This design was run with a modified .lib file in place of the original IHP SG13G2 PDK's. Gate delays, capacitances and power were changed (see the excerpt below), so these are not the results of the original IHP SG13G2. The PDK's .lef, .gds and wire RC files are unchanged.

===== config.mk =====
export PLATFORM = ihp-sg13g2
export DESIGN_NAME = dram_cmd_responder
export DESIGN_NICKNAME = d
export VERILOG_FILES = /design/src/rtl/dram_cmd_responder.sv
export SDC_FILE = /design/constraint.sdc
export NUM_CORES = 1
export LEC_CHECK = 0
export CORE_UTILIZATION = 45
export CTS_CLUSTER_DIAMETER = 40
export DETAILED_ROUTE_END_ITERATION = 8
export DONT_BUFFER_PORTS = 1
export LIB_FILES = /design/modified/sg13g2_stdcell_typ_1p20V_25C.lib
export PLACE_DENSITY_LB_ADDON = 0.08
export SKIP_CTS_REPAIR_TIMING = 1
export SYNTH_ARGS = -nofsm -noshare
export SYNTH_HDL_FRONTEND = slang
export SYNTH_SLANG_ARGS = --single-unit

===== constraint.sdc =====
create_clock -name clk -period 3.85 [get_ports clk]
set_clock_uncertainty 0.1 [all_clocks]
set_input_delay 0.1925 -clock clk [delete_from_list [all_inputs] [get_ports clk]]
set_output_delay 0.1925 -clock clk [all_outputs]
set_load 0.01 [all_outputs]

===== src/rtl/dram_cmd_responder.sv =====
// DRAM-side responder for the controller command handshake: tracks open rows per bank,
// enforces ACTIVATE/READ/WRITE/REFRESH latencies, flags illegal commands, and requests periodic refresh.
module dram_cmd_responder #(
  parameter int unsigned NUM_OF_BANKS = 8,
  parameter int unsigned NUM_OF_ROWS  = 128,
  parameter int unsigned NUM_OF_COLS  = 8,
  parameter int unsigned T_RCD        = 3,
  parameter int unsigned T_CL         = 3,
  parameter int unsigned T_WR         = 4,
  parameter int unsigned T_RP         = 3,
  parameter int unsigned T_RFC        = 10,
  parameter int unsigned T_REFI       = 780
) (
  input  logic                    clk,
  input  logic                    rst_b,
  input  logic                    cmd_req,
  input  logic [1:0]              cmd,
  input  logic [NUM_OF_BANKS-1:0] bank_sel,
  input  logic [NUM_OF_ROWS-1:0]  row_sel,
  input  logic [NUM_OF_COLS-1:0]  col_sel,
  output logic                    cmd_ack,
  output logic                    cmd_err,
  output logic [NUM_OF_BANKS-1:0] bank_open,
  output logic                    busy,
  output logic                    refresh_due
);

  localparam int unsigned BANK_W = (NUM_OF_BANKS > 1) ? $clog2(NUM_OF_BANKS) : 1;
  localparam int unsigned ROW_W  = (NUM_OF_ROWS > 1) ? $clog2(NUM_OF_ROWS) : 1;
  localparam int unsigned REFI_W = $clog2(T_REFI + 1);
  localparam int unsigned LAT_W  = 8;

  localparam logic [LAT_W-1:0] LAT_ONE    = LAT_W'(1);
  localparam logic [LAT_W-1:0] LAT_RCD    = LAT_W'(T_RCD);
  localparam logic [LAT_W-1:0] LAT_RP_RCD = LAT_W'(T_RP + T_RCD);
  localparam logic [LAT_W-1:0] LAT_CL     = LAT_W'(T_CL);
  localparam logic [LAT_W-1:0] LAT_WR     = LAT_W'(T_WR);
  localparam logic [LAT_W-1:0] LAT_RFC    = LAT_W'(T_RFC);
  localparam logic [LAT_W-1:0] LAT_RP_RFC = LAT_W'(T_RP + T_RFC);
  localparam logic [REFI_W-1:0] REFI_LAST = REFI_W'(T_REFI - 1);

  localparam logic [1:0] CMD_REFRESH  = 2'b00;
  localparam logic [1:0] CMD_ACTIVATE = 2'b01;
  localparam logic [1:0] CMD_READ     = 2'b10;

  // Latencies must fit the 8-bit down-counter and be non-zero.
  if (T_RCD < 1 || T_CL < 1 || T_WR < 1 || T_RFC < 1 || T_REFI < 1 ||
      T_RP + T_RCD > 255 || T_RP + T_RFC > 255 || T_CL > 255 || T_WR > 255) begin : g_param_err
    $error("dram_cmd_responder: illegal timing parameters");
  end

  typedef enum logic [1:0] {ST_IDLE, ST_WAIT, ST_ACK} state_t;

  state_t                               state;
  logic [LAT_W-1:0]                     lat_cnt;
  logic [1:0]                           cap_cmd;
  logic [BANK_W-1:0]                    cap_bank;
  logic [ROW_W-1:0]                     cap_row;
  logic                                 cap_err;
  logic [NUM_OF_BANKS-1:0][ROW_W-1:0]   open_row;
  logic [REFI_W-1:0]                    refi_cnt;

  logic [BANK_W-1:0] bank_idx_c;
  logic [ROW_W-1:0]  row_idx_c;
  logic              sel_open_c;
  logic              err_c;
  logic [LAT_W-1:0]  lat_c;
  logic              refresh_done_c;

  // Decode the live selects and work out legality/latency for a capture this cycle.
  always_comb begin
    bank_idx_c = '0;
    row_idx_c  = '0;
    err_c      = 1'b0;
    lat_c      = LAT_ONE;
    for (int i = 0; i < NUM_OF_BANKS; i++) begin
      if (bank_sel[i]) bank_idx_c = BANK_W'(i);
    end
    for (int i = 0; i < NUM_OF_ROWS; i++) begin
      if (row_sel[i]) row_idx_c = ROW_W'(i);
    end
    sel_open_c = |(bank_open & bank_sel);
    case (cmd)
      CMD_REFRESH: lat_c = (|bank_open) ? LAT_RP_RFC : LAT_RFC;
      CMD_ACTIVATE: begin
        if (!$onehot(bank_sel) || !$onehot(row_sel)) err_c = 1'b1;
        else if (!sel_open_c)                         lat_c = LAT_RCD;
        else if (open_row[bank_idx_c] == row_idx_c)   lat_c = LAT_ONE;
        else                                          lat_c = LAT_RP_RCD;
      end
      default: begin
        if (!$onehot(bank_sel) || !$onehot(col_sel) || !sel_open_c) err_c = 1'b1;
        else lat_c = (cmd == CMD_READ) ? LAT_CL : LAT_WR;
      end
    endcase
  end

  assign refresh_done_c = (state == ST_WAIT) && (lat_cnt == LAT_ONE) &&
                          (cap_cmd == CMD_REFRESH) && !cap_err;

  // Command FSM; bank state only changes on the edge the ack rises.
  always_ff @(posedge clk or negedge rst_b) begin
    if (!rst_b) begin
      state     <= ST_IDLE;
      lat_cnt   <= '0;
      cap_cmd   <= '0;
      cap_bank  <= '0;
      cap_row   <= '0;
      cap_err   <= 1'b0;
      open_row  <= '0;
      bank_open <= '0;
      cmd_ack   <= 1'b0;
      cmd_err   <= 1'b0;
      busy      <= 1'b0;
    end else begin
      case (state)
        ST_IDLE: begin
          if (cmd_req && !cmd_ack) begin
            cap_cmd  <= cmd;
            cap_bank <= bank_idx_c;
            cap_row  <= row_idx_c;
            cap_err  <= err_c;
            lat_cnt  <= lat_c;
            busy     <= 1'b1;
            state    <= ST_WAIT;
          end
        end
        ST_WAIT: begin
          if (lat_cnt == LAT_ONE) begin
            cmd_ack <= 1'b1;
            cmd_err <= cap_err;
            state   <= ST_ACK;
            if (!cap_err) begin
              if (cap_cmd == CMD_REFRESH) begin
                bank_open <= '0;
              end else if (cap_cmd == CMD_ACTIVATE) begin
                bank_open[cap_bank] <= 1'b1;
                open_row[cap_bank]  <= cap_row;
              end
            end
          end else begin
            lat_cnt <= lat_cnt - LAT_ONE;
          end
        end
        ST_ACK: begin
          if (!cmd_req) begin
            cmd_ack <= 1'b0;
            cmd_err <= 1'b0;
            busy    <= 1'b0;
            state   <= ST_IDLE;
          end
        end
        default: state <= ST_IDLE;
      endcase
    end
  end

  // Refresh interval timer; a completing REFRESH wins over an expiring interval.
  always_ff @(posedge clk or negedge rst_b) begin
    if (!rst_b) begin
      refi_cnt    <= '0;
      refresh_due <= 1'b0;
    end else if (refresh_done_c) begin
      refi_cnt    <= '0;
      refresh_due <= 1'b0;
    end else if (!refresh_due) begin
      if (refi_cnt == REFI_LAST) refresh_due <= 1'b1;
      else                       refi_cnt    <= refi_cnt + REFI_W'(1);
    end
  end

endmodule


===== ihp-sg13g2_excerpts/config.mk =====
# From ihp-sg13g2/config.mk (excerpt)
# A value set with ?= is a default, which the design's own settings replace.
export DONT_USE_CELLS += \
sg13g2_lgcp_1 \
sg13g2_sighold \
sg13g2_slgcp_1 \
sg13g2_dfrbp_2
export IO_PLACER_V ?= Metal2
export IO_PLACER_H ?= Metal3
export CORE_MARGIN ?= 17.5
export PLACE_DENSITY ?= 0.65
export MIN_ROUTING_LAYER    ?= Metal2
export MAX_ROUTING_LAYER    ?= Metal5

===== ihp-sg13g2_excerpts/tech.lef =====
# From ihp-sg13g2/lef/sg13g2_tech.lef (excerpt)
LAYER Metal2
  TYPE ROUTING ;
  DIRECTION VERTICAL ;
  PITCH 0.48 ;
  WIDTH 0.20 ;
END Metal2
LAYER Metal3
  TYPE ROUTING ;
  DIRECTION HORIZONTAL ;
  PITCH 0.42 ;
  WIDTH 0.20 ;
END Metal3
LAYER Metal4
  TYPE ROUTING ;
  DIRECTION VERTICAL ;
  PITCH 0.48 ;
  WIDTH 0.20 ;
END Metal4
LAYER Metal5
  TYPE ROUTING ;
  DIRECTION HORIZONTAL ;
  PITCH 0.42 ;
  WIDTH 0.20 ;
END Metal5
# From ihp-sg13g2/lef/sg13g2_stdcell.lef (excerpt)
SITE CoreSite
  CLASS CORE ;
  SIZE 0.48 BY 3.78 ;
END CoreSite

===== ihp-sg13g2_excerpts/setRC.tcl =====
# From ihp-sg13g2/setRC.tcl (excerpt)
# kohm/um and pF/um, for estimates until the routed wires are extracted.
set_layer_rc -layer Metal2 -resistance 2.53519E-03 -capacitance 1.69121E-04
set_layer_rc -layer Metal3 -resistance 1.54329E-03 -capacitance 1.82832E-04
set_layer_rc -layer Metal4 -resistance 6.31424E-04 -capacitance 1.66454E-04
set_layer_rc -layer Metal5 -resistance 6.84051E-04 -capacitance 8.57431E-05
set_wire_rc -signal -resistance 2.07259E-03 -capacitance 1.73072E-04
set_wire_rc -clock -resistance 2.48603E-03 -capacitance 1.44812E-04

===== ihp-sg13g2_excerpts/modified/cells.lib =====
/* Modified .lib (not the original IHP SG13G2 values) */
/* Excerpt of the modified library that the flow read. Cells: for some kinds of gate, the type with
   the most instances after synthesis (run 1). Some cells of the worst setup path after layout (run
   1) are included. Delay tables are given for some arcs of that path, cut to the rows and columns
   near its slews and loads. Of an arc's conditions, only those that set its delay on the path are
   kept. The other tables are samples, cut to their first index points. Other cells, attributes and
   tables are omitted. */
/* /design/modified/sg13g2_stdcell_typ_1p20V_25C.lib (modified) */
library (sg13g2_stdcell_typ_1p20V_25C) {
  delay_model : table_lookup;
  capacitive_load_unit (1,pf);
  leakage_power_unit : "1pW";
  time_unit : "1ns";
  voltage_unit : "1V";
  nom_voltage : 1.2;
  power_lut_template (POWER_7x7ds1) {
    variable_1 : input_transition_time;
    variable_2 : total_output_net_capacitance;
  }
  lu_table_template (TIMING_DELAY_7x7ds1) {
    variable_1 : input_net_transition;
    variable_2 : total_output_net_capacitance;
  }
  power_lut_template (passive_POWER_7x1ds1) {
    variable_1 : input_transition_time;
  }
  cell (sg13g2_a21oi_1) {
    area : 9.072;
    cell_leakage_power : 192.321;
    pin (Y) {
      direction : "output";
      function : "!((A1*A2)+B1)";
      max_capacitance : 0.3;
    }
    pin (A1) {
      direction : "input";
      capacitance : 0.00265225;
    }
    pin (A2) {
      direction : "input";
      capacitance : 0.00268355;
    }
    pin (B1) {
      direction : "input";
      capacitance : 0.0025329;
    }
  }
  cell (sg13g2_a221oi_1) {
    area : 14.5152;
    pin (Y) {
      direction : "output";
      function : "!((A1*A2)+(B1*B2)+C1)";
      max_capacitance : 0.3;
      timing () {
        related_pin : "B2";
        timing_sense : negative_unate;
        timing_type : combinational;
        when : "(A1 * !A2 * B1 * !C1)";
        cell_rise (TIMING_DELAY_7x7ds1) {
          index_1 ("0.0186, 0.0966, 0.174");
          index_2 ("0.001, 0.0234");
          values ( \
            "0.0665483, 0.190278", \
            "0.0844855, 0.209306", \
            "0.0976432, 0.225891" \
          );
        }
      }
    }
    pin (A1) {
      direction : "input";
      capacitance : 0.00261056;
    }
    pin (A2) {
      direction : "input";
      capacitance : 0.00264217;
    }
    pin (B1) {
      direction : "input";
      capacitance : 0.00257359;
    }
    pin (B2) {
      direction : "input";
      capacitance : 0.00265812;
    }
    pin (C1) {
      direction : "input";
      capacitance : 0.00251319;
    }
  }
  cell (sg13g2_and2_1) {
    area : 9.072;
    cell_leakage_power : 176.141;
    pin (X) {
      direction : "output";
      function : "(A*B)";
      max_capacitance : 0.3;
    }
    pin (A) {
      direction : "input";
      capacitance : 0.00284767;
    }
    pin (B) {
      direction : "input";
      capacitance : 0.00284045;
    }
  }
  cell (sg13g2_and2_2) {
    area : 10.8864;
    pin (X) {
      direction : "output";
      function : "(A*B)";
      max_capacitance : 0.6;
      timing () {
        related_pin : "B";
        timing_sense : positive_unate;
        timing_type : combinational;
        cell_fall (TIMING_DELAY_7x7ds1) {
          index_1 ("0.0186, 0.0966");
          index_2 ("0.001, 0.0468");
          values ( \
            "0.0663023, 0.123862", \
            "0.10159, 0.159922" \
          );
        }
      }
    }
    pin (A) {
      direction : "input";
      capacitance : 0.00284328;
    }
    pin (B) {
      direction : "input";
      capacitance : 0.00285961;
    }
  }
  cell (sg13g2_buf_1) {
    area : 7.2576;
    cell_leakage_power : 140.103;
    pin (X) {
      direction : "output";
      function : "A";
      max_capacitance : 0.3;
      timing () {
        related_pin : "A";
        timing_sense : positive_unate;
        timing_type : combinational;
        cell_rise (TIMING_DELAY_7x7ds1) {
          index_1 ("0.0186, 0.0966, 0.174");
          index_2 ("0.001, 0.0234");
          values ( \
            "0.0362817, 0.08418", \
            "0.0605712, 0.108936", \
            "0.0757652, 0.124669" \
          );
        }
      }
    }
    pin (A) {
      direction : "input";
      capacitance : 0.00224076;
    }
  }
  cell (sg13g2_dfrbpq_1) {
    area : 48.9888;
    cell_leakage_power : 663.671;
    pin (Q) {
      direction : "output";
      function : "IQ";
      max_capacitance : 0.3;
      timing () {
        related_pin : "CLK";
        timing_sense : non_unate;
        timing_type : rising_edge;
        cell_rise (TIMING_DELAY_7x7ds1) {
          index_1 ("0.0186, 0.0966");
          index_2 ("0.001, 0.0234, 0.039");
          values ( \
            "0.0937872, 0.132934, 0.158923", \
            "0.11633, 0.155821, 0.18188" \
          );
        }
      }
    }
    pin (CLK) {
      direction : "input";
      capacitance : 0.00207726;
      internal_power () {
        rise_power (passive_POWER_7x1ds1) {
          index_1 ("0.0186, 0.0966");
          values ( \
            "0.00872697, 0.0084218" \
          );
        }
      }
    }
    pin (D) {
      direction : "input";
      capacitance : 0.00106471;
    }
    pin (RESET_B) {
      direction : "input";
      capacitance : 0.00381499;
    }
    ff (IQ,IQN) {
      clear : "RESET_B'";
      clocked_on : "CLK";
      next_state : "D";
    }
  }
  cell (sg13g2_inv_1) {
    area : 5.4432;
    cell_leakage_power : 121.596;
    pin (Y) {
      direction : "output";
      function : "!(A)";
      max_capacitance : 0.3;
      timing () {
        related_pin : "A";
        timing_sense : negative_unate;
        timing_type : combinational;
        cell_fall (TIMING_DELAY_7x7ds1) {
          index_1 ("0.0186, 0.0966");
          index_2 ("0.001, 0.0234");
          values ( \
            "0.0184919, 0.0670978", \
            "0.0369063, 0.109601" \
          );
        }
      }
    }
    pin (A) {
      direction : "input";
      capacitance : 0.00309685;
    }
  }
  cell (sg13g2_mux2_1) {
    area : 18.144;
    cell_leakage_power : 529.629;
    pin (X) {
      direction : "output";
      function : "(!S*A0)+(S*A1)";
      max_capacitance : 0.3;
      timing () {
        related_pin : "S";
        timing_sense : positive_unate;
        timing_type : combinational;
        when : "(!A0 * A1)";
        cell_fall (TIMING_DELAY_7x7ds1) {
          index_1 ("0.0186, 0.0966");
          index_2 ("0.001, 0.0234, 0.039");
          values ( \
            "0.0811733, 0.130577, 0.15764", \
            "0.10404, 0.153615, 0.180955" \
          );
        }
      }
    }
    pin (A0) {
      direction : "input";
      capacitance : 0.00239127;
    }
    pin (A1) {
      direction : "input";
      capacitance : 0.00248076;
    }
    pin (S) {
      direction : "input";
      capacitance : 0.00434327;
    }
  }
  cell (sg13g2_nand2_1) {
    area : 7.2576;
    cell_leakage_power : 107.244;
    pin (Y) {
      direction : "output";
      function : "!(A*B)";
      max_capacitance : 0.3;
      timing () {
        related_pin : "B";
        timing_sense : negative_unate;
        timing_type : combinational;
        cell_fall (TIMING_DELAY_7x7ds1) {
          index_1 ("0.174, 0.3294");
          index_2 ("0.001, 0.0234, 0.039");
          values ( \
            "0.0628755, 0.166905, 0.224402", \
            "0.0784831, 0.210448, 0.27514" \
          );
        }
      }
    }
    pin (A) {
      direction : "input";
      capacitance : 0.00291479;
    }
    pin (B) {
      direction : "input";
      capacitance : 0.0030079;
    }
  }
  cell (sg13g2_nor2_1) {
    area : 7.2576;
    cell_leakage_power : 120.239;
    pin (Y) {
      direction : "output";
      function : "!(A+B)";
      max_capacitance : 0.3;
      timing () {
        related_pin : "A";
        timing_sense : negative_unate;
        timing_type : combinational;
        cell_rise (TIMING_DELAY_7x7ds1) {
          index_1 ("0.0186, 0.0966");
          index_2 ("0.001, 0.0234");
          values ( \
            "0.0339778, 0.140063", \
            "0.0531446, 0.165272" \
          );
        }
      }
    }
    pin (A) {
      direction : "input";
      capacitance : 0.0022197;
    }
    pin (B) {
      direction : "input";
      capacitance : 0.00213091;
    }
  }
  cell (sg13g2_o21ai_1) {
    area : 9.072;
    cell_leakage_power : 184.894;
    pin (Y) {
      direction : "output";
      function : "!((A1+A2)*B1)";
      max_capacitance : 0.3;
      timing () {
        related_pin : "A1";
        timing_sense : negative_unate;
        timing_type : combinational;
        cell_rise (TIMING_DELAY_7x7ds1) {
          index_1 ("0.0186, 0.0966");
          index_2 ("0.001, 0.0234, 0.039");
          values ( \
            "0.0675099, 0.225863, 0.334294", \
            "0.0963018, 0.258592, 0.367309" \
          );
        }
      }
      internal_power () {
        related_pin : "B1";
        rise_power (POWER_7x7ds1) {
          index_1 ("0.0186, 0.0966, 0.174");
          index_2 ("0.001, 0.0234, 0.039");
          values ( \
            "0.00119104, 0.00155222, 0.00154686", \
            "0.00108318, 0.00138622, 0.00141363", \
            "0.00118746, 0.00128449, 0.00138039" \
          );
        }
      }
    }
    pin (A1) {
      direction : "input";
      capacitance : 0.00269724;
    }
    pin (A2) {
      direction : "input";
      capacitance : 0.00267248;
    }
    pin (B1) {
      direction : "input";
      capacitance : 0.0025677;
    }
  }
  cell (sg13g2_or2_1) {
    area : 9.072;
    cell_leakage_power : 135.576;
    pin (X) {
      direction : "output";
      function : "(A+B)";
      max_capacitance : 0.3;
    }
    pin (A) {
      direction : "input";
      capacitance : 0.00251812;
    }
    pin (B) {
      direction : "input";
      capacitance : 0.00234306;
    }
  }
  cell (sg13g2_or3_1) {
    area : 12.7008;
    pin (X) {
      direction : "output";
      function : "(A+B+C)";
      max_capacitance : 0.3;
      timing () {
        related_pin : "B";
        timing_sense : positive_unate;
        timing_type : combinational;
        cell_fall (TIMING_DELAY_7x7ds1) {
          index_1 ("0.0186, 0.0966, 0.174");
          index_2 ("0.001, 0.0234, 0.039");
          values ( \
            "0.129388, 0.205125, 0.243342", \
            "0.157835, 0.233842, 0.272472", \
            "0.178941, 0.256546, 0.29543" \
          );
        }
      }
    }
    pin (A) {
      direction : "input";
      capacitance : 0.00264611;
    }
    pin (B) {
      direction : "input";
      capacitance : 0.00257818;
    }
    pin (C) {
      direction : "input";
      capacitance : 0.00245114;
    }
  }
  cell (sg13g2_xnor2_1) {
    area : 14.5152;
    cell_leakage_power : 375.9;
    pin (Y) {
      direction : "output";
      function : "!(A^B)";
      max_capacitance : 0.3;
      internal_power () {
        related_pin : "B";
        rise_power (POWER_7x7ds1) {
          index_1 ("0.0186, 0.0966");
          index_2 ("0.001, 0.0234");
          values ( \
            "0.00676146, 0.00673336", \
            "0.00647485, 0.00660885" \
          );
        }
      }
    }
    pin (A) {
      direction : "input";
      capacitance : 0.00460987;
    }
    pin (B) {
      direction : "input";
      capacitance : 0.00417241;
    }
  }
  cell (sg13g2_xor2_1) {
    area : 14.5152;
    pin (X) {
      direction : "output";
      function : "(A^B)";
      max_capacitance : 0.3;
      timing () {
        related_pin : "A";
        timing_sense : positive_unate;
        timing_type : combinational;
        when : "!B";
        cell_rise (TIMING_DELAY_7x7ds1) {
          index_1 ("0.0966, 0.174, 0.3294");
          index_2 ("0.001, 0.0234, 0.039");
          values ( \
            "0.0837005, 0.186208, 0.256028", \
            "0.102881, 0.204902, 0.274585", \
            "0.131157, 0.232618, 0.302121" \
          );
        }
      }
    }
    pin (A) {
      direction : "input";
      capacitance : 0.00471112;
    }
    pin (B) {
      direction : "input";
      capacitance : 0.0042112;
    }
  }
}

The following results are with the modified .lib, not the original.
; ---- Word level (Yosys, flattened, before mapping)
; Cells that the tools add are included.
[classes]
addsub = 143
n_lt_le_gt_ge = 3
n_eq_ne = 17
n_mux = 173
bitwise_logic = 4
n_reduce_logical = 31
[ops]
columns = operator, n
row1 = $mux W7, 128
row2 = $add A1 B1 Y2, 72
row3 = $add A2 B2 Y3, 36
row4 = $add A3 B3 Y4, 18
row5 = $bwmux W56, 1
row6 = $add A4 B4 Y5, 8
row7 = $mux W8, 4
row8 = $mux W10, 3
row9 = $mux W3, 10
row10 = $add A5 B5 Y6, 4
row11 = $bmux W7 S3, 1
row12 = $demux W7 S3, 1
row13 = $eq A8 B1 Y1 const B, 2
row14 = $pmux W8 S2, 1
row15 = $reduce_or A8 Y1, 2
row16 = $add A6 B6 Y7, 2
row17 = $mux W1, 12
row18 = $reduce_and A3 Y1, 4
row19 = $add A10 B1 Y10 const B, 1
row20 = $eq A10 B10 Y1 const B, 1
row21 = $mux W2, 5
row22 = $add A7 B7 Y8, 1
row23 = $and A8 B8 Y8, 1
row24 = $eq A4 B1 Y1 const B, 2
row25 = 22 further kinds, 51
[totals]
regBits = 101
in_bits = 149
elab_cells = 391

; ---- Depth between registers and ports, before layout
; Gate-level depths: netlist (run 1).
[depth]
word_depth = 134
ltp_mapped = 28
mapped_depth_nobuf = 20

; ---- Worst setup path before layout (run 1)
; Ideal clock, no wire load.
[synth_timing]
kind = input to register
from = input row_sel[7]
to = register lat_cnt[1]
setup_ns = 0.076
t_arrival_ns = 2.465
required_ns = 3.674
slack_ns = 1.209
stages = 26
path_buffers = 6
path_cell_list = buf_8 -> xnor2_1 -> xnor2_1 -> o21ai_1 -> and2_1 -> buf_4 -> nand3_1 -> buf_2 -> and3_2 -> or3_1 -> and2_2 -> xnor2_1 -> o21ai_1 -> buf_1 -> xor2_1 -> xor2_1 -> buf_4 -> o21ai_1 -> a21o_2 -> a22oi_1 -> buf_4 -> o21ai_1 -> or3_1 -> mux2_1 -> or3_1 -> a221oi_1
[synth_via]
elab_chain_cells = 128
word_cells_on_any_way = 138
classes_between = 7 x add/sub / 2 x eq/ne / 127 x mux / 2 x reduce/logical
[synth_rtl]
columns = element, line
row1 = "start, declared", 19  ; input logic [NUM_OF_ROWS-1:0] row_sel,
row2 = $mux W7 (121 in series), 80  ; if (row_sel[i]) row_idx_c = ROW_W'(i);
row3 = $eq A7 B7 Y1, 88  ; else if (open_row[bank_idx_c] == row_idx_c) lat_c = LAT_ONE;
row4 = $mux W3, 88
row5 = $mux W3, 87  ; else if (!sel_open_c) lat_c = LAT_RCD;
row6 = $mux W3 *, 86  ; if (!$onehot(bank_sel) || !$onehot(row_sel)) err_c = 1'b1;
row7 = $pmux W4 S2 *, 83  ; case (cmd)
row8 = $mux W8 *, 118  ; if (cmd_req && !cmd_ack) begin
row9 = $pmux W8 S2 *, 116  ; case (state)
row10 = "end signal, assigned", 123  ; lat_cnt <= lat_c;
row11 = "end signal, assigned", 142  ; lat_cnt <= lat_cnt - LAT_ONE;
row12 = "end, declared", 55  ; logic [LAT_W-1:0] lat_cnt;
; Every way passes the cells marked *; elsewhere a longest branch is shown, timed or not. The select of a mux whose other input is x is not followed.
; A chain may end at the register's enable or synchronous reset.

; ---- Worst setup path after layout (run 1)
[layout_timing]
from = input row_sel[15]
to = register lat_cnt[1]
[layout_via]
elab_chain_cells = 120
word_cells_on_any_way = 130
classes_between = 7 x add/sub / 2 x eq/ne / 119 x mux / 2 x reduce/logical
[layout_rtl]
columns = element, line
row1 = $mux W7 (113 in series), 80
row2 = $eq A7 B7 Y1, 88
row3 = $mux W3, 88
row4 = $mux W3, 87
row5 = $mux W3 *, 86
row6 = $pmux W4 S2 *, 83
row7 = $mux W8 *, 118
row8 = $pmux W8 S2 *, 116
; Marks and branches as above.

; ---- The excerpt's cells in the synthesized netlist (run 1)
[synth_cells_by_type]
columns = cell_type, n, total_area_um2
row1 = o21ai_1, 207, 1877.9
row2 = nor2_1, 175, 1270.1
row3 = xnor2_1, 172, 2496.6
row4 = buf_1, 168, 1219.3
row5 = a21oi_1, 148, 1342.7
row6 = nand2_1, 130, 943.5
row7 = dfrbpq_1, 101, 4947.9
row8 = inv_1, 86, 468.1
row9 = mux2_1, 75, 1360.8
row10 = xor2_1, 52, 754.8
row11 = and2_1, 44, 399.2
row12 = or2_1, 43, 390.1
row13 = a221oi_1, 25, 362.9
row14 = or3_1, 24, 304.8
row15 = and2_2, 1, 10.9
row16 = types not in the excerpt (24), 498, 5795.7
row17 = all cells, 1949, 23945.2

; ---- Worst setup path after layout (run 1), arc by arc
; Loads are pin plus wire capacitance. Wire resistance can move a delay away from a plain table lookup.
[layout_launch]
kind = input to register
input_arrival_ns = 0.1925
[layout_path_arcs]
columns = cell_type, arc, edge_in_out, input_wire_delay_ns, in_slew_ns, output_load_pF, arc_delay_ns
row1 = inv_1, A -> Y, rise -> fall, 0.0002, 0.0005, 0.0065, 0.0247
row2 = o21ai_1, A1 -> Y, fall -> rise, 0.0000, 0.0206, 0.0262, 0.2456
row3 = nand2_1, B -> Y, rise -> fall, 0.0008, 0.2847, 0.0277, 0.2147
row4 = nand2_1, A -> Y, fall -> rise, 0.0005, 0.1699, 0.0132, 0.0954
row5 = nand3_1, A -> Y, rise -> fall, 0.0001, 0.0763, 0.0183, 0.1480
row6 = and3_2, B -> X, fall -> fall, 0.0002, 0.1469, 0.0115, 0.1357
row7 = or3_1, B -> X, fall -> fall, 0.0002, 0.0323, 0.0085, 0.1596
row8 = and2_2, B -> X, fall -> fall, 0.0001, 0.0496, 0.0119, 0.0940
row9 = xnor2_1, A -> Y, fall -> fall, 0.0001, 0.0298, 0.0168, 0.1113
row10 = o21ai_1, A1 -> Y, fall -> rise, 0.0002, 0.0879, 0.0123, 0.1749
row11 = xor2_1, A -> X, rise -> rise, 0.0001, 0.1551, 0.0108, 0.1428
row12 = xor2_1, B -> X, rise -> rise, 0.0001, 0.0932, 0.0193, 0.1629
row13 = o21ai_1, A2 -> Y, rise -> fall, 0.0002, 0.1423, 0.0110, 0.1228
row14 = a21o_2, A2 -> X, fall -> fall, 0.0001, 0.0880, 0.0099, 0.1049
row15 = a22oi_1, B1 -> Y, fall -> rise, 0.0001, 0.0248, 0.0216, 0.1122
row16 = o21ai_1, A1 -> Y, rise -> fall, 0.0002, 0.1305, 0.0069, 0.1104
row17 = or3_1, B -> X, fall -> fall, 0.0001, 0.0693, 0.0086, 0.1735
row18 = mux2_1, S -> X, fall -> fall, 0.0000, 0.0499, 0.0102, 0.1105
row19 = or3_1, B -> X, fall -> fall, 0.0001, 0.0412, 0.0037, 0.1468
row20 = a221oi_1, B2 -> Y, fall -> rise, 0.0000, 0.0362, 0.0022, 0.0771
[layout_capture]
t_arrival_ns = 2.8638
required_ns = 3.8777
slack_ns = 1.0138

The following results are with the modified .lib, not the original.
==> results of run 1 <==
worst max-delay path, stage by stage:
cell and delay, ns:
inv_1 0.02, o21ai_1 0.25, nand2_1 0.21, nand2_1 0.10
nand3_1 0.15, and3_2 0.14, or3_1 0.16, and2_2 0.09
xnor2_1 0.11, o21ai_1 0.17, xor2_1 0.14, xor2_1 0.16
o21ai_1 0.12, a21o_2 0.10, a22oi_1 0.11, o21ai_1 0.11
or3_1 0.17, mux2_1 0.11, or3_1 0.15, a221oi_1 0.08
state kept, by name, indices dropped and copies added (netlist names), 2 cells and up:
| name | cells |
|---|---|
| open_row | 56 |
| refi_cnt | 10 |
| bank_open | 8 |
| lat_cnt | 8 |
| cap_row | 7 |
| cap_bank | 3 |
| cap_cmd | 2 |
| state | 2 |
placed cells by master, fill, tap and decap left out, drive strengths merged:
cell type	n
a21o	51
a21oi	149
a221oi	25
a22oi	34
and2	45
and3	20
and4	13
buf	45
dfrbpq	101
dlygate4sd3	3
inv	86
mux2	77
mux4	14
nand2	133
nand2b	39
nand3	59
nand3b	7
nand4	26
nor2	177
nor2b	23
nor3	70
nor4	50
o21ai	207
or2	43
or3	24
or4	10
xnor2	172
xor2	52
logic make-up (layout without fill, tap and decap cells):
family	after synthesis	after routing	share of synthesized area, %
simple gates	739	739	27.68
buf+inv	328	134	10.72
xor+xnor	224	224	13.58
compound gates	466	466	19.28
mux	91	91	8.077
flops	101	101	20.66
per-stage QoR:
step | utilization [%] | hold slack [ns] | setup WS (ns)
final | 43.73 | -0.03899 | 1.014
after floorplan | - | 0.06522 | 1.209
after global routing | 43.73 | 0.001655 | 0.7739
after global placement | 42.05 | 0.07530 | 0.9259
after detailed placement | 42.05 | 0.07641 | 0.8378
after CTS | 43.63 | -0.04414 | 1.063
layer usage:
layer | track usage (%) | wire, um
Metal2 | 22.94 | 27450
Metal3 | 17.14 | 25790
Metal4 | 0 | 1314
Metal5 | 0 | 3
area by class of cell:
cell class / instances / area (um^2) / area share, %
Clock buffer: 28 / 829.2 / 3.629
Inverter: 86 / 468.1 / 2.049
Multi-Input combinational cell: 1520 / 16430 / 71.91
Sequential cell: 101 / 4948 / 21.65
Timing Repair Buffer: 20 / 172.4 / 0.7544
path summary, 6_finish.rpt:
| kind | endpoint | slack, ns | cells after the start | start |
|---|---|---|---|---|
| max | lat_cnt[1] | 1.01 | 20 | row_sel[15] |
| min in group clk | cap_cmd[0] | 0 | 2 | cmd[0] |
| max reg2reg | open_row[50] | 2.07 | 8 | lat_cnt[2] |
| min reg2reg | lat_cnt[6] | 0.08 | 2 | lat_cnt[6] |
| max in group asynchronous | refi_cnt[6] | 3.38 | 1 | rst_b |
| min | refi_cnt[4] | -0.04 | 0 | rst_b |
==> reports/qor.csv, run 1 <==
metric;value;unit
Synthesis Warnings;1;
Reg clk slew, reported paths;0.02;ns
core area;0.05225;mm^2
HPWL after DPL;45070;um
Max Freq;352.6;MHz
via/cell ratio;7.031;
placed instance area;0.02197;mm^2
max-cap viol count;0;
Final Non-Filler Cells;1755;
total CTS buffers;17;
Final setup viols;0;
WP data arrival;2.86;ns
DIE WIDTH;265.7;um
leading area contributor after synthesis;dfrbpq_1;
Tapcells;0;
# rows;60;
# IOs;161;
crit-path max FO;7;
top cell type's share of synthesized area;20.66;%
#FFs+latches synth;101;
root buf cell;buf_8;
CTS tree;done;
DR iter-0 viols;730;
n_diodes;0;
status;finished, violations left;
TritonRoute pass-1 iters;5;
Synth top cells by count;207 x o21ai_1, 175 x nor2_1, 172 x xnor2_1;
Final Hold Vio Count;84;
first-pass GRT wire length;81680;um
largest net degree at the start of global routing;102;
via count;12340;
top cells by area, synth;dfrbpq_1 21%, xnor2_1 10%, o21ai_1 7.8%, mux2_1 5.7%, a21oi_1 5.6%;
mapped cell area;0.02395;mm^2
fraction of layout cells with a size suffix above 1;1.937;%
P&R area growth vs syn;-4.584;%
clk sinks;101;
Final Max Slew Viols;0;
slew margin rel.;81.73;%
placed cell count;1724;
Initial Utilization;45.83;%
final worst path period share;73.67;%
Die Ht;265.7;um
Setup CP Type;in2reg;
register area share after synthesis;20.66;%
max-fanout violation count;1;
vias in the first global route;12130;
GPL Wtd Cong;0.5462;
Min-Delay Path Class;in2async;
failing checks;negative hold slack, max-fanout violations;
drc violations;0;
nets;1895;
post-DR wirelength/cell;31.09;um
Worst Setup End Kind;register;
hold_ws;-0.03899;ns
Detail Route Antenna Nets;0;
drt total wl;54560;um
Overflow after GRT;0;
fin area;0.02285;mm^2
GR Util All Layers;9.896;%
Synth cell types;39;
Syn Inst Count;1949;
# fillers;3330;
setup_tns;0;ns
measured slew at the worst slew-check pin;0.4582;ns
Syn Nets;2098;
Synth Flop Type;dfrbpq_1;
H-tree depth;4;
required time of the critical path;3.88;ns
Period minus WS final;2.836;ns
Mean Syn Cell Area;12.29;um^2
antenna violations before repair;0;
Clock Path Buffers;2;
Die ar.;0.07059;mm^2
crit path launch type;primary input;
RSZ-0062 raised after global routing;false;
cell with the most instances after synthesis;o21ai_1;
Skew-Pair Late Insertion Delay;0.20;ns
port bufs;0;
Power of run 1 is left out: the tool's default activity adds up to more than one toggle a clock period on the data nets, which glitch-free logic cannot reach.
==> inputs of run 2 (changes only) <==
Clock period 3.85 ns to 2.9 ns, I/O delays scaled along.
The following results are with the modified .lib, not the original.
==> run 2 against run 1 <==
Net effect:
- the run still ends with negative hold slack, max-fanout violations unresolved
- cell area rose by 1.5%
- non-clock buffer count up 35
- hold slack got worse by 0.036 ns
- highest routed layer unchanged
- register-to-register slack worse by 0.94 ns
- clock-buffer cell count did not move
==> reports/qor.csv, run 2 (synthesized netlist as in run 1, its figures left out) <==
metric;value;unit;change
status;finished, violations left;;
failing checks;negative hold slack, max-fanout violations;;
largest net degree at the start of global routing;102;;unchanged
via/cell ratio;7.013;;-0.26%
WP data arrival;2.72;ns;-0.14 ns
DIE WIDTH;265.7;um;unchanged
Most Frequent Cell on Critical Path;or3_1;;
post-DR wirelength/cell;31.18;um;+0.28%
Worst path slowest cell;or3_1;;
hold_ws;-0.07536;ns;-0.03637 ns
drc violations;0;;unchanged
Reg clk slew, reported paths;0.02;ns;about the same
vias in the first global route;12000;;-1.0%
Die Ht;265.7;um;unchanged
port bufs;0;;unchanged
GPL Wtd Cong;0.5545;;+1.5%
Initial Utilization;45.83;%;unchanged
slew margin rel.;81.71;%;about the same
required time of the critical path;2.93;ns;-0.95 ns
Detail Route Antenna Nets;0;;unchanged
core area;0.05225;mm^2;unchanged
Die ar.;0.07059;mm^2;unchanged
nets;1930;;+1.8%
via count;12550;;+1.7%
TritonRoute pass-1 iters;4;;-1
measured slew at the worst slew-check pin;0.4586;ns;+0.0003998 ns
Period minus WS final;2.691;ns;
# IOs;161;;unchanged
setup_tns;0;ns;unchanged
P&R area growth vs syn;-3.107;%;
sequence of cells on the critical path;xnor2_1 -> xnor2_1 -> or3_1 -> and2_1 -> nand3_1 -> and3_2 -> or3_1 -> and2_2 -> xnor2_1 -> o21ai_1 -> buf_2 -> xor2_1 -> xor2_1 -> o21ai_1 -> a21o_2 -> a22oi_1 -> o21ai_1 -> or3_1 -> mux2_1 -> or3_1 -> a221oi_1;;
# fillers;3302;;-0.84%
top flop regs;open_row x56, refi_cnt x10;;
root buf cell;buf_8;;
Min-Delay Path Class;in2async;;
commonest non-fill, non-tap cell in the layout;o21ai_1;;
CP peak stage delay;0.17;ns;-0.08 ns
clk sinks;101;;unchanged
first-pass GRT wire length;82270;um;+0.72%
n_diodes;0;;unchanged
CTS tree;done;;
final worst path period share;92.79;%;
Most flops, register;open_row;;
CP bufs+invs;1;;unchanged
family with the most delay on the worst path;simple AND/OR/NAND/NOR gates;;
Setup CP Type;in2reg;;
fraction of layout cells with a size suffix above 1;2.291;%;+0.35 points
wl on Metal2;27990;um;+2.0%
Tapcells;0;;unchanged
DR iter-0 viols;680;;-6.8%
H-tree depth;4;;unchanged
# rows;60;;unchanged
Skew-Pair Late Insertion Delay;0.20;ns;about the same
crit path launch type;primary input;;
DR WL Metal3;26200;um;+1.6%
Final setup viols;0;;unchanged
antenna violations before repair;0;;unchanged
drt total wl;55810;um;+2.3%
Final Max Slew Viols;0;;unchanged
max-fanout violation count;2;;+1
Final Hold Vio Count;69;;-18%
Clock Path Buffers;2;;unchanged
GR Util All Layers;9.994;%;+0.098 points
Worst Setup End Kind;register;;
RSZ-0062 raised after global routing;false;;
crit-path max FO;5;;-2
Overflow after GRT;0;;unchanged
max reg flops;56;;unchanged
DR WL Metal4;1586;um;+21%
HPWL after DPL;45930;um;+1.9%
total CTS buffers;17;;unchanged
commonest non-fill, non-tap cells in the layout;207 x o21ai_1, 175 x nor2_1, 172 x xnor2_1;;
max-cap viol count;0;;unchanged
Max Freq;371.6;MHz;
==> run 2: final timing paths <==
kind	from	to	slack [ns]	depth (start not counted)
setup / recovery	row_sel[5]	lat_cnt[1]	0.21	21
hold / removal	rst_b	lat_cnt[2]	-0.08	0
setup reg to reg	lat_cnt[3]	open_row[50]	1.13	8
hold reg to reg	cap_row[2]	cap_row[2]	0.08	1
max in group asynchronous	rst_b	cmd_ack	2.40	1
min in group clk	cmd[1]	cap_cmd[1]	-0.01	2
==> run 2: area by class of cell <==
type	instances	area (um^2)	area share, %
inverters	86	468.1	2.018
multi-input cells	1520	16430	70.82
flip-flops and latches	101	4948	21.32
repair buffers	55	524.4	2.260
clock buffers	28	829.2	3.574
==> run 2: routing by layer <==
| layer | up-vias | track usage [%] | share of wire (%) |
|---|---|---|---|
| Metal1 | 6385 | - | - |
| Metal2 | 5912 | 23.01 | 50 |
| Metal3 | 253 | 17.23 | 47 |
| Metal4 | 4 | 0.2560 | 2.8 |
| Metal5 | - | 0 | 0.047 |
==> run 2: per-stage QoR <==
stage               instances  hold WS (ns)  worst slack (ns)  utilization, %  area, um^2
floorplan                1949       0.06522            0.3067               -       23950
global placement         1743       0.07576           0.06436           42.31       22110
detailed placement       1743       0.07675           0.01500           42.31       22110
CTS                      1771      -0.08288            0.2209           43.90       22940
global route             1790      0.009484          0.004155           44.40       23200
finish                   1790      -0.07536            0.2090           44.40       23200
Power of run 2 is left out for the same reason.
==> inputs of run 3 (changes only) <==
Settings changed: MAX_ROUTING_LAYER set to Metal4.
The following results are with the modified .lib, not the original.
==> run 3 against run 2 <==
Net effect:
- the run still ends with negative hold slack, max-fanout violations unresolved
- worst setup slack improved by 0.011 ns
- via count is 0.53% lower
- critical path type unchanged
- sequential share of layout area is 0.11 points higher
- first-iteration DRC count increased by 6.3%
- critical path depth unchanged
- die area unchanged
- sequential cell count did not move
- hold slack hardly changed
- global-route usage increased by 3.8 points
- cell count is 0.39% lower
- largest cell class unchanged
- non-clock buffer count shrank 7
==> reports/qor.csv, run 3 (synthesized netlist as in run 1, its figures left out) <==
metric;value;unit;change
nets;1923;;-0.36%
post-DR wirelength/cell;31.02;um;-0.51%
Tapcells;0;;unchanged
RSZ-0062 raised after global routing;false;;
Worst Setup End Kind;register;;
Skew-Pair Late Insertion Delay;0.20;ns;about the same
status;finished, violations left;;
TritonRoute pass-1 iters;5;;+1
crit-path max FO;5;;unchanged
Clock Path Buffers;2;;unchanged
Final setup viols;0;;unchanged
first-pass GRT wire length;82310;um;about the same
Overflow after GRT;0;;unchanged
final worst path period share;92.42;%;-0.38 points
P&R area growth vs syn;-3.584;%;
via/cell ratio;7.003;;-0.14%
port bufs;0;;unchanged
Setup CP Type;in2reg;;
fraction of layout cells with a size suffix above 1;2.299;%;+0.0090 points
Final Max Slew Viols;0;;unchanged
max-cap viol count;0;;unchanged
Max Freq;373.1;MHz;+0.41%
antenna violations before repair;0;;unchanged
clk sinks;101;;unchanged
crit path to;lat_cnt[1];;
Initial Utilization;45.83;%;unchanged
commonest non-fill, non-tap cells in the layout;207 x o21ai_1, 175 x nor2_1, 172 x xnor2_1;;
max-fanout violation count;2;;unchanged
core area;0.05225;mm^2;unchanged
required time of the critical path;2.93;ns;about the same
slew margin rel.;80.19;%;-1.5 points
commonest non-fill, non-tap cell in the layout;o21ai_1;;
via count;12490;;-0.53%
Period minus WS final;2.680;ns;-0.01090 ns
n_diodes;0;;unchanged
CTS tree;done;;
GR Util All Layers;13.77;%;+3.8 points
root buf cell;buf_8;;
Register-to-Register Path Depth;8;;unchanged
hold_ws;-0.07503;ns;+0.0003371 ns
Die ar.;0.07059;mm^2;unchanged
Die Ht;265.7;um;unchanged
drc violations;0;;unchanged
R2R setup slack;1.13;ns;about the same
GPL Wtd Cong;0.6961;;+26%
Reg clk slew, reported paths;0.02;ns;about the same
Min-Delay Path Class;in2async;;
HPWL after DPL;45930;um;unchanged
WP data arrival;2.71;ns;about the same
crit path launch type;primary input;;
Detail Route Antenna Nets;0;;unchanged
setup_tns;0;ns;unchanged
DR iter-0 viols;723;;+6.3%
total CTS buffers;17;;unchanged
max reg flops;56;;unchanged
DIE WIDTH;265.7;um;unchanged
H-tree depth;4;;unchanged
Reg-to-Reg End;open_row[50];;
Most flops, register;open_row;;
largest net degree at the start of global routing;102;;unchanged
# rows;60;;unchanged
# IOs;161;;unchanged
drt total wl;55310;um;-0.90%
measured slew at the worst slew-check pin;0.4967;ns;+0.03815 ns
failing checks;negative hold slack, max-fanout violations;;
Final Hold Vio Count;68;;-1.4%
Reg-to-Reg Start;lat_cnt[3];;
Critical path origin;row_sel[5];;
top flop regs;open_row x56, refi_cnt x10;;
vias in the first global route;12090;;+0.72%
run 3: layer usage:
layer   global-route usage, %  vias up  part of all wire [%]  routed length [um]
Metal1                      -     6365                     -                   -
Metal2                  22.91     5850                    50               27640
Metal3                  17.26      272                    47               25990
Metal4                 0.2560        0                   3.0                1680
Metal5                      -        -                     0                   0
run 3: worst min path at each step:
stage	depth (start not counted)	to	slack (ns)	from
floorplan	2	lat_cnt[6]	0.07	lat_cnt[6]
global placement	1	cap_row[5]	0.08	cap_row[5]
detailed placement	1	cap_row[2]	0.08	cap_row[2]
CTS	0	refi_cnt[3]	-0.08	rst_b
global route	0	cap_bank[2]	0.005	rst_b
finish	0	lat_cnt[0]	-0.08	rst_b
run 3: final cells by class:
class | count | area (um^2)
Fill cell | 3310 | 29170
Multi-Input combinational cell | 1520 | 16430
Sequential cell | 101 | 4948
Clock buffer | 28 | 829.2
Inverter | 86 | 468.1
Timing Repair Buffer | 48 | 410.1
run 3: critical path: stages:
cell and delay, ns:
xnor2_1 0.11, xnor2_1 0.15, or3_1 0.14, and2_1 0.13
nand3_1 0.14, and3_2 0.13, or3_1 0.16, and2_2 0.10
xnor2_1 0.11, o21ai_1 0.10, buf_2 0.08, xor2_1 0.10
xor2_1 0.16, o21ai_1 0.12, a21o_2 0.10, a22oi_1 0.12
o21ai_1 0.11, or3_1 0.17, mux2_1 0.11, or3_1 0.15
a221oi_1 0.08
run 3: metrics by stage:
stage | std cells | hold WS [ns] | worst slack, ns | cell area [um^2] | util, %
after floorplan | 1949 | 0.06522 | 0.3067 | 23950 | -
after global placement | 1743 | 0.07576 | 0.06436 | 22110 | 42.31
after detailed placement | 1743 | 0.07675 | 0.01500 | 22110 | 42.31
after CTS | 1771 | -0.08288 | 0.2209 | 22940 | 43.90
after global routing | 1783 | 0.004962 | 0.006398 | 23090 | 44.18
final | 1783 | -0.07503 | 0.2199 | 23090 | 44.18
Power of run 3 is left out for the same reason.
